==> config.mk <==
export PLATFORM = ihp-sg13g2
export DESIGN_NAME = mtm_alu_ctl_flat
export DESIGN_NICKNAME = d
export VERILOG_FILES = /design/src/rtl/mtm_alu_pkg.sv /design/src/rtl/mtm_alu_ctl_if.sv /design/src/rtl/mtm_alu_crc.sv /design/src/rtl/mtm_alu_ctl.sv /design/src/flat_wrapper.sv
export SDC_FILE = /design/constraint.sdc
export NUM_CORES = 1
export LEC_CHECK = 0
export ABC_AREA = 1
export BUFFER_PORTS_ARGS = -buffer_cell sg13g2_buf_2
export CAP_MARGIN = 20
export CORE_ASPECT_RATIO = 0.6
export CORE_UTILIZATION = 25
export CTS_CLUSTER_SIZE = 7
export DETAILED_ROUTE_END_ITERATION = 10
export PLACE_DENSITY = 0.51
export REMOVE_ABC_BUFFERS = 1
export SLEW_MARGIN = 20
export SYNTH_ARGS = -nofsm -noshare
export SYNTH_HDL_FRONTEND = slang
export SYNTH_SLANG_ARGS = --single-unit
==> constraint.sdc <==
create_clock -name clk -period 6.9 [get_ports clk]
set_input_delay 1.38 -clock clk [delete_from_list [all_inputs] [get_ports clk]]
set_output_delay 1.38 -clock clk [all_outputs]
set_load 0.05 [all_outputs]
==> src/rtl/mtm_alu_pkg.sv <==
// Shared definitions for the MTM ALU controller: op codes, flag/error bit
// positions and the controller state encoding.
package mtm_alu_pkg;

    typedef enum logic [2:0] {
        OP_AND = 3'b000,
        OP_OR  = 3'b001,
        OP_ADD = 3'b100,
        OP_SUB = 3'b101
    } op_e;

    localparam int FLAG_CARRY    = 3;
    localparam int FLAG_OVF      = 2;
    localparam int FLAG_ZERO     = 1;
    localparam int FLAG_NEGATIVE = 0;

    localparam int ERR_DATA = 2;
    localparam int ERR_CRC  = 1;
    localparam int ERR_OP   = 0;

    typedef enum logic [2:0] {
        IDLE,
        RX,
        CHECK,
        REQ,
        TX_DATA,
        TX_CTL,
        TX_ERR
    } state_e;

    function automatic logic op_is_valid(input logic [2:0] op);
        case (op)
            OP_AND, OP_OR, OP_ADD, OP_SUB: return 1'b1;
            default:                       return 1'b0;
        endcase
    endfunction

endpackage

==> src/rtl/mtm_alu_ctl_if.sv <==
// Byte-stream, ALU request and serializer signals of the MTM ALU controller.
// master = controller side, slave = surrounding environment.
interface mtm_alu_ctl_if;
    logic        rx_valid;
    logic        rx_cmd;
    logic [7:0]  rx_data;
    logic        alu_req;
    logic [31:0] alu_a;
    logic [31:0] alu_b;
    logic [2:0]  alu_op;
    logic        alu_ack;
    logic [31:0] alu_c;
    logic [3:0]  alu_flags;
    logic        tx_valid;
    logic        tx_cmd;
    logic [7:0]  tx_data;
    logic        tx_ready;

    modport master (
        input  rx_valid, rx_cmd, rx_data, alu_ack, alu_c, alu_flags, tx_ready,
        output alu_req, alu_a, alu_b, alu_op, tx_valid, tx_cmd, tx_data
    );

    modport slave (
        output rx_valid, rx_cmd, rx_data, alu_ack, alu_c, alu_flags, tx_ready,
        input  alu_req, alu_a, alu_b, alu_op, tx_valid, tx_cmd, tx_data
    );
endinterface

==> src/rtl/mtm_alu_crc.sv <==
// Combinational CRC4 (x^4+x+1) over the request packet and CRC3 (x^3+x+1)
// over the response; both MSB first with zero initial value.
module mtm_alu_crc
    import mtm_alu_pkg::*;
(
    input  logic [63:0] ba,
    input  logic [2:0]  op,
    input  logic [31:0] c,
    input  logic [3:0]  flags,
    output logic [3:0]  crc4,
    output logic [2:0]  crc3
);
    logic [67:0] msg4;
    logic [36:0] msg3;
    logic [3:0]  r4;
    logic [2:0]  r3;

    always_comb begin
        msg4 = {ba, 1'b0, op};
        msg3 = {c, 1'b0, flags};
        r4   = '0;
        r3   = '0;
        for (int i = 67; i >= 0; i--) begin
            r4 = {r4[2:0], 1'b0} ^ ({4{r4[3] ^ msg4[i]}} & 4'b0011);
        end
        for (int i = 36; i >= 0; i--) begin
            r3 = {r3[1:0], 1'b0} ^ ({3{r3[2] ^ msg3[i]}} & 3'b011);
        end
        crc4 = r4;
        crc3 = r3;
    end
endmodule

==> src/rtl/mtm_alu_ctl.sv <==
// MTM ALU controller: collects B/A bytes and a command byte, validates them,
// runs one ALU operation and streams the result (or an error byte) back out.
module mtm_alu_ctl
    import mtm_alu_pkg::*;
#(
    parameter int ACK_TIMEOUT = 1023
) (
    input  logic          clk,
    input  logic          rst_n,
    mtm_alu_ctl_if.master bus
);
    localparam int TW = $clog2(ACK_TIMEOUT + 1);

    state_e      state_q, state_d;
    logic [3:0]  cnt_q, cnt_d;
    logic [63:0] data_q, data_d;
    logic [2:0]  op_rx_q, op_rx_d;
    logic [3:0]  crc_rx_q, crc_rx_d;
    logic [2:0]  err_q, err_d;
    logic [TW-1:0] timer_q, timer_d;
    logic [31:0] res_c_q, res_c_d;
    logic [3:0]  res_flags_q, res_flags_d;
    logic [1:0]  idx_q, idx_d;
    logic        alu_req_q, alu_req_d;
    logic [31:0] alu_a_q, alu_a_d;
    logic [31:0] alu_b_q, alu_b_d;
    logic [2:0]  alu_op_q, alu_op_d;
    logic        tx_valid_q, tx_valid_d;
    logic        tx_cmd_q, tx_cmd_d;
    logic [7:0]  tx_data_q, tx_data_d;

    logic [3:0]  crc4;
    logic [2:0]  crc3;
    logic [2:0]  err_check;
    logic        ack_timeout;
    logic        tx_done;

    mtm_alu_crc u_crc (
        .ba    (data_q),
        .op    (op_rx_q),
        .c     (res_c_q),
        .flags (res_flags_q),
        .crc4  (crc4),
        .crc3  (crc3)
    );

    // A wrong byte count makes CRC and OP meaningless, so they are skipped.
    always_comb begin
        err_check = '0;
        if (cnt_q != 4'd8) begin
            err_check[ERR_DATA] = 1'b1;
        end else begin
            err_check[ERR_CRC] = (crc4 != crc_rx_q);
            err_check[ERR_OP]  = !op_is_valid(op_rx_q);
        end
    end

    assign ack_timeout = (timer_q == TW'(ACK_TIMEOUT - 1));
    assign tx_done     = tx_valid_q && bus.tx_ready;

    always_ff @(posedge clk or negedge rst_n) begin
        if (!rst_n) begin
            state_q     <= IDLE;
            cnt_q       <= '0;
            data_q      <= '0;
            op_rx_q     <= '0;
            crc_rx_q    <= '0;
            err_q       <= '0;
            timer_q     <= '0;
            res_c_q     <= '0;
            res_flags_q <= '0;
            idx_q       <= '0;
            alu_req_q   <= 1'b0;
            alu_a_q     <= '0;
            alu_b_q     <= '0;
            alu_op_q    <= '0;
            tx_valid_q  <= 1'b0;
            tx_cmd_q    <= 1'b0;
            tx_data_q   <= '0;
        end else begin
            state_q     <= state_d;
            cnt_q       <= cnt_d;
            data_q      <= data_d;
            op_rx_q     <= op_rx_d;
            crc_rx_q    <= crc_rx_d;
            err_q       <= err_d;
            timer_q     <= timer_d;
            res_c_q     <= res_c_d;
            res_flags_q <= res_flags_d;
            idx_q       <= idx_d;
            alu_req_q   <= alu_req_d;
            alu_a_q     <= alu_a_d;
            alu_b_q     <= alu_b_d;
            alu_op_q    <= alu_op_d;
            tx_valid_q  <= tx_valid_d;
            tx_cmd_q    <= tx_cmd_d;
            tx_data_q   <= tx_data_d;
        end
    end

    always_comb begin
        state_d = state_q;
        case (state_q)
            IDLE:    if (bus.rx_valid) state_d = bus.rx_cmd ? CHECK : RX;
            RX:      if (bus.rx_valid && bus.rx_cmd) state_d = CHECK;
            CHECK:   state_d = (err_check != 3'b000) ? TX_ERR : REQ;
            REQ: begin
                if (bus.alu_ack)  state_d = TX_DATA;
                else if (ack_timeout) state_d = IDLE;
            end
            TX_DATA: if (tx_done && idx_q == 2'd3) state_d = TX_CTL;
            TX_CTL, TX_ERR: if (tx_done) state_d = IDLE;
            default: state_d = IDLE;
        endcase
    end

    always_comb begin
        cnt_d       = cnt_q;
        data_d      = data_q;
        op_rx_d     = op_rx_q;
        crc_rx_d    = crc_rx_q;
        err_d       = err_q;
        timer_d     = timer_q;
        res_c_d     = res_c_q;
        res_flags_d = res_flags_q;
        idx_d       = idx_q;
        alu_req_d   = alu_req_q;
        alu_a_d     = alu_a_q;
        alu_b_d     = alu_b_q;
        alu_op_d    = alu_op_q;
        tx_valid_d  = tx_valid_q;
        tx_cmd_d    = tx_cmd_q;
        tx_data_d   = tx_data_q;
        case (state_q)
            IDLE, RX: begin
                if (bus.rx_valid && !bus.rx_cmd) begin
                    data_d = {data_q[55:0], bus.rx_data};
                    if (cnt_q != 4'd9) cnt_d = cnt_q + 4'd1;
                end else if (bus.rx_valid) begin
                    op_rx_d  = bus.rx_data[6:4];
                    crc_rx_d = bus.rx_data[3:0];
                end
            end
            CHECK: begin
                err_d = err_check;
                if (err_check != 3'b000) begin
                    tx_valid_d = 1'b1;
                    tx_cmd_d   = 1'b1;
                    tx_data_d  = {1'b1, err_check, err_check, ~^{1'b1, err_check, err_check}};
                end else begin
                    alu_req_d = 1'b1;
                    alu_b_d   = data_q[63:32];
                    alu_a_d   = data_q[31:0];
                    alu_op_d  = op_rx_q;
                    timer_d   = '0;
                end
            end
            REQ: begin
                if (bus.alu_ack) begin
                    alu_req_d   = 1'b0;
                    res_c_d     = bus.alu_c;
                    res_flags_d = bus.alu_flags;
                    tx_valid_d  = 1'b1;
                    tx_cmd_d    = 1'b0;
                    tx_data_d   = bus.alu_c[31:24];
                    idx_d       = 2'd0;
                    timer_d     = '0;
                end else if (ack_timeout) begin
                    alu_req_d = 1'b0;
                    timer_d   = '0;
                    cnt_d     = '0;
                    err_d     = '0;
                end else begin
                    timer_d = timer_q + TW'(1);
                end
            end
            TX_DATA: begin
                if (tx_done) begin
                    idx_d = idx_q + 2'd1;
                    case (idx_q)
                        2'd0:    tx_data_d = res_c_q[23:16];
                        2'd1:    tx_data_d = res_c_q[15:8];
                        2'd2:    tx_data_d = res_c_q[7:0];
                        default: begin
                            tx_cmd_d  = 1'b1;
                            tx_data_d = {1'b0, res_flags_q, crc3};
                        end
                    endcase
                end
            end
            TX_CTL, TX_ERR: begin
                if (tx_done) begin
                    tx_valid_d = 1'b0;
                    tx_cmd_d   = 1'b0;
                    tx_data_d  = '0;
                    cnt_d      = '0;
                    err_d      = '0;
                end
            end
            default: ;
        endcase
    end

    assign bus.alu_req  = alu_req_q;
    assign bus.alu_a    = alu_a_q;
    assign bus.alu_b    = alu_b_q;
    assign bus.alu_op   = alu_op_q;
    assign bus.tx_valid = tx_valid_q;
    assign bus.tx_cmd   = tx_cmd_q;
    assign bus.tx_data  = tx_data_q;
endmodule
==> src/flat_wrapper.sv <==
// flat-port wrapper written by rule: the top's interface ports become plain ports
module mtm_alu_ctl_flat import mtm_alu_pkg::*;
#(
    parameter int ACK_TIMEOUT = 1023
)
  (clk, rst_n, bus_rx_valid, bus_rx_cmd, bus_rx_data, bus_alu_ack, bus_alu_c, bus_alu_flags, bus_tx_ready, bus_alu_req, bus_alu_a, bus_alu_b, bus_alu_op, bus_tx_valid, bus_tx_cmd, bus_tx_data);
  mtm_alu_ctl_if bus_i ();
  input  logic clk;
  input  logic rst_n;
  input wire logic [$bits(bus_i.rx_valid)-1:0] bus_rx_valid;
  input wire logic [$bits(bus_i.rx_cmd)-1:0] bus_rx_cmd;
  input wire logic [$bits(bus_i.rx_data)-1:0] bus_rx_data;
  input wire logic [$bits(bus_i.alu_ack)-1:0] bus_alu_ack;
  input wire logic [$bits(bus_i.alu_c)-1:0] bus_alu_c;
  input wire logic [$bits(bus_i.alu_flags)-1:0] bus_alu_flags;
  input wire logic [$bits(bus_i.tx_ready)-1:0] bus_tx_ready;
  output wire logic [$bits(bus_i.alu_req)-1:0] bus_alu_req;
  output wire logic [$bits(bus_i.alu_a)-1:0] bus_alu_a;
  output wire logic [$bits(bus_i.alu_b)-1:0] bus_alu_b;
  output wire logic [$bits(bus_i.alu_op)-1:0] bus_alu_op;
  output wire logic [$bits(bus_i.tx_valid)-1:0] bus_tx_valid;
  output wire logic [$bits(bus_i.tx_cmd)-1:0] bus_tx_cmd;
  output wire logic [$bits(bus_i.tx_data)-1:0] bus_tx_data;
  assign bus_i.rx_valid = bus_rx_valid;
  assign bus_i.rx_cmd = bus_rx_cmd;
  assign bus_i.rx_data = bus_rx_data;
  assign bus_i.alu_ack = bus_alu_ack;
  assign bus_i.alu_c = bus_alu_c;
  assign bus_i.alu_flags = bus_alu_flags;
  assign bus_i.tx_ready = bus_tx_ready;
  assign bus_alu_req = bus_i.alu_req;
  assign bus_alu_a = bus_i.alu_a;
  assign bus_alu_b = bus_i.alu_b;
  assign bus_alu_op = bus_i.alu_op;
  assign bus_tx_valid = bus_i.tx_valid;
  assign bus_tx_cmd = bus_i.tx_cmd;
  assign bus_tx_data = bus_i.tx_data;
  mtm_alu_ctl #(.ACK_TIMEOUT(ACK_TIMEOUT)) u_core (.clk(clk), .rst_n(rst_n), .bus(bus_i));
endmodule
==> metrics.txt <==
relative slew slack between 70 and 80%; Post-Place Worst Slack between 1 and 1.5 ns; unrepaired setup endpoints after global routing no; Arrival @ worst endpoint 5.85 ns; initial antenna violation count 0; hold buffers post-CTS 0; fin. max-slew vios 0; Site Rows 59; minimum clock period after layout roughly 5.7 ns; post-synthesis sequential area ratio 46.91%; register area ~0.010 mm²; area grow syn2layout 14.04%; Inserted Diodes 0; commonest non-fill, non-tap cell in the layout nand2_1; vias per std cell 5.993; GRT Total Usage 5.626%; 1st-iter DRT viols 403; core area 0.08393 mm²; DR WL/cell 28.96 µm; # nets final 1642; TritonCTS clock tree built; TAP cells 0; post-synthesis cell type count 29; Buffers on Ports 127; critical-path maximum fanout 8; commonest non-fill, non-tap cells in the layout 347 x nand2_1, 204 x dfrbpq_1, 141 x o21ai_1; Residual DRC 0; #FFs+latches synth 204; max cap viols 0; FILL cells 5622; Period Utilization, post-route between 80 and 90%; R2R setup slack 1.19 ns; WL final 46.16 mm; num ports 128; DRT antenna net count 0; Num CTS Buffers 39; vias in the first global route 10220; die area 0.1075 mm²; wire length on Metal3 24.74 mm; clk sink count 204; Largest stage delay, worst path 0.46 ns; Synth warnings 1; CTS root buf buf_16; Detailed Place HPWL 37.31 mm; post-route setup slack 1.194 ns; via count 9553; CTS H-tree depth 3; largest net degree at the start of global routing 9; Cell Area, Synth 0.02130 mm²; worst-margin pin slew 0.5688 ns; outcome finished clean; worst-case clock buffer depth 3; Pre-Repair DR Iteration Count 4; GP Congestion 0.4753; multi-input logic area 0.009941 mm²; Resized Gates After CTS 0; fraction of layout cells with a size suffix above 1 ~16%; Die H 261.1 µm; Final Hold Fails 0; Setup Skew approximately 0.0090 ns; worst hold path type register to register; slowest CP cell nand4_1; most used cell along the critical path nand2_1; startpoint types register; Synth top area share a little under half; Crit. End Element register; max-fanout violation count 0; Remaining Overflow, GRT 0; Initial Util ~25%; Metal2 wire length 20.83 mm; CTS clk-pin slew, worst paths 0.03 ns; WL Metal4 560 µm; Synth area leader dfrbpq_1; cell count after synthesis 1386; Synth area leaders dfrbpq_1 47%, nand2_1 12%, xnor2_1 8.7%, o21ai_1 6.0%, nand3_1 4.7%; class of the most critical setup path register to register; first-pass GRT wire length 71.01 mm; setup violators final 0; clock latency on the worst-skew pair 0.26 ns; setup bufs post-CTS 0; critical path data required time 7.04 ns; FMAX 175.3 MHz; Synth Area per Inst 15.37 µm²; Die W ~410 µm
flip-flops by register name (all words and copies together) (netlist names), 8 cells and up:
signal / flops
u_core.res_c_q: 32
u_core.timer_q: 10
u_core.bus.alu_b: 32
u_core.bus.alu_a: 32
u_core.data_q: 64
u_core.bus.tx_data: 8
worst max-delay path: cells and delay by family, from the launching register on:
family	cells	cell delay, ns
and+or+nand+nor	37	3.34
buffers and inverters	4	0.54
xor gates and xnor gates	8	1.42
DFF	1	0.26
final timing paths:
kind,startpoint,endpoint,cells after the start
setup / recovery,u_core.data_q[61]$_DFFE_PN0P_,u_core.bus.tx_cmd$_DFFE_PN0P_,49
hold / removal,u_core.bus.alu_a[26]$_DFFE_PN0P_,u_core.bus.alu_a[26]$_DFFE_PN0P_,2
setup reg to reg,u_core.data_q[61]$_DFFE_PN0P_,u_core.bus.tx_cmd$_DFFE_PN0P_,49
hold reg to reg,u_core.bus.alu_a[26]$_DFFE_PN0P_,u_core.bus.alu_a[26]$_DFFE_PN0P_,2
max in group asynchronous,rst_n,u_core.bus.alu_b[24]$_DFFE_PN0P_,7
min in group asynchronous,rst_n,u_core.bus.alu_op[0]$_DFFE_PN0P_,1
cell families after synthesis:
kind of cell	after synthesis	synth area share (%)
simple gates	630	24.40
buf+inv	170	6.430
mux	41	3.492
flops	204	46.91
compound gates	185	8.140
xor+xnor	156	10.63
synth_stat cells:
| cell | count |
|---|---|
| buf_4 | 4 |
| nor2_1 | 43 |
| buf_1 | 25 |
| a21o_1 | 4 |
| xnor2_1 | 127 |
| buf_8 | 14 |
| nor3_1 | 12 |
| a22oi_1 | 11 |
| nor4_1 | 1 |
| mux2_1 | 41 |
| nor2b_1 | 5 |
| and2_1 | 2 |
| a221oi_1 | 4 |
| dlygate4sd2_1 | 1 |
| dfrbpq_1 | 204 |
| inv_2 | 3 |
| nand4_1 | 13 |
| o21ai_1 | 141 |
| nand3b_1 | 1 |
| xor2_1 | 29 |
| nand2_1 | 347 |
| a21oi_1 | 25 |
| nand2b_1 | 8 |
| buf_2 | 4 |
| inv_1 | 117 |
| buf_16 | 2 |
| nor2b_2 | 2 |
| nand3_1 | 111 |
| nand2_2 | 85 |
metrics by stage:
stage	instances	instance area (µm²)	setup TNS, ns	utilization, %	hold slack, ns
after floorplan	1336	20590	-61.71	-	0.2679
after global placement	1551	22390	0	26.67	0.2787
after detailed placement	1551	22390	0	26.67	0.2820
after CTS	1594	24300	0	28.95	0.2898
after global routing	1594	24300	0	28.95	0.3013
final	1594	24300	0	28.95	0.2852
final cells by class:
class / count / share of cell area (%)
multi-input combinational: 1012 / 40.92
sequential: 204 / 41.13
inverter: 120 / 2.711
clock inverter: 1 / 0.02240
clock buffer: 42 / 7.841
timing repair buffer: 215 / 7.378
routing by layer:
metal	track usage, %	part of all wire [%]
Metal2	11.31	45
Metal3	11.10	54
Metal4	0.02352	1.2
Metal5	0	0.071
Power is left out: the tool's default activity adds up to more than one toggle a clock period on the data nets, which glitch-free logic cannot reach.
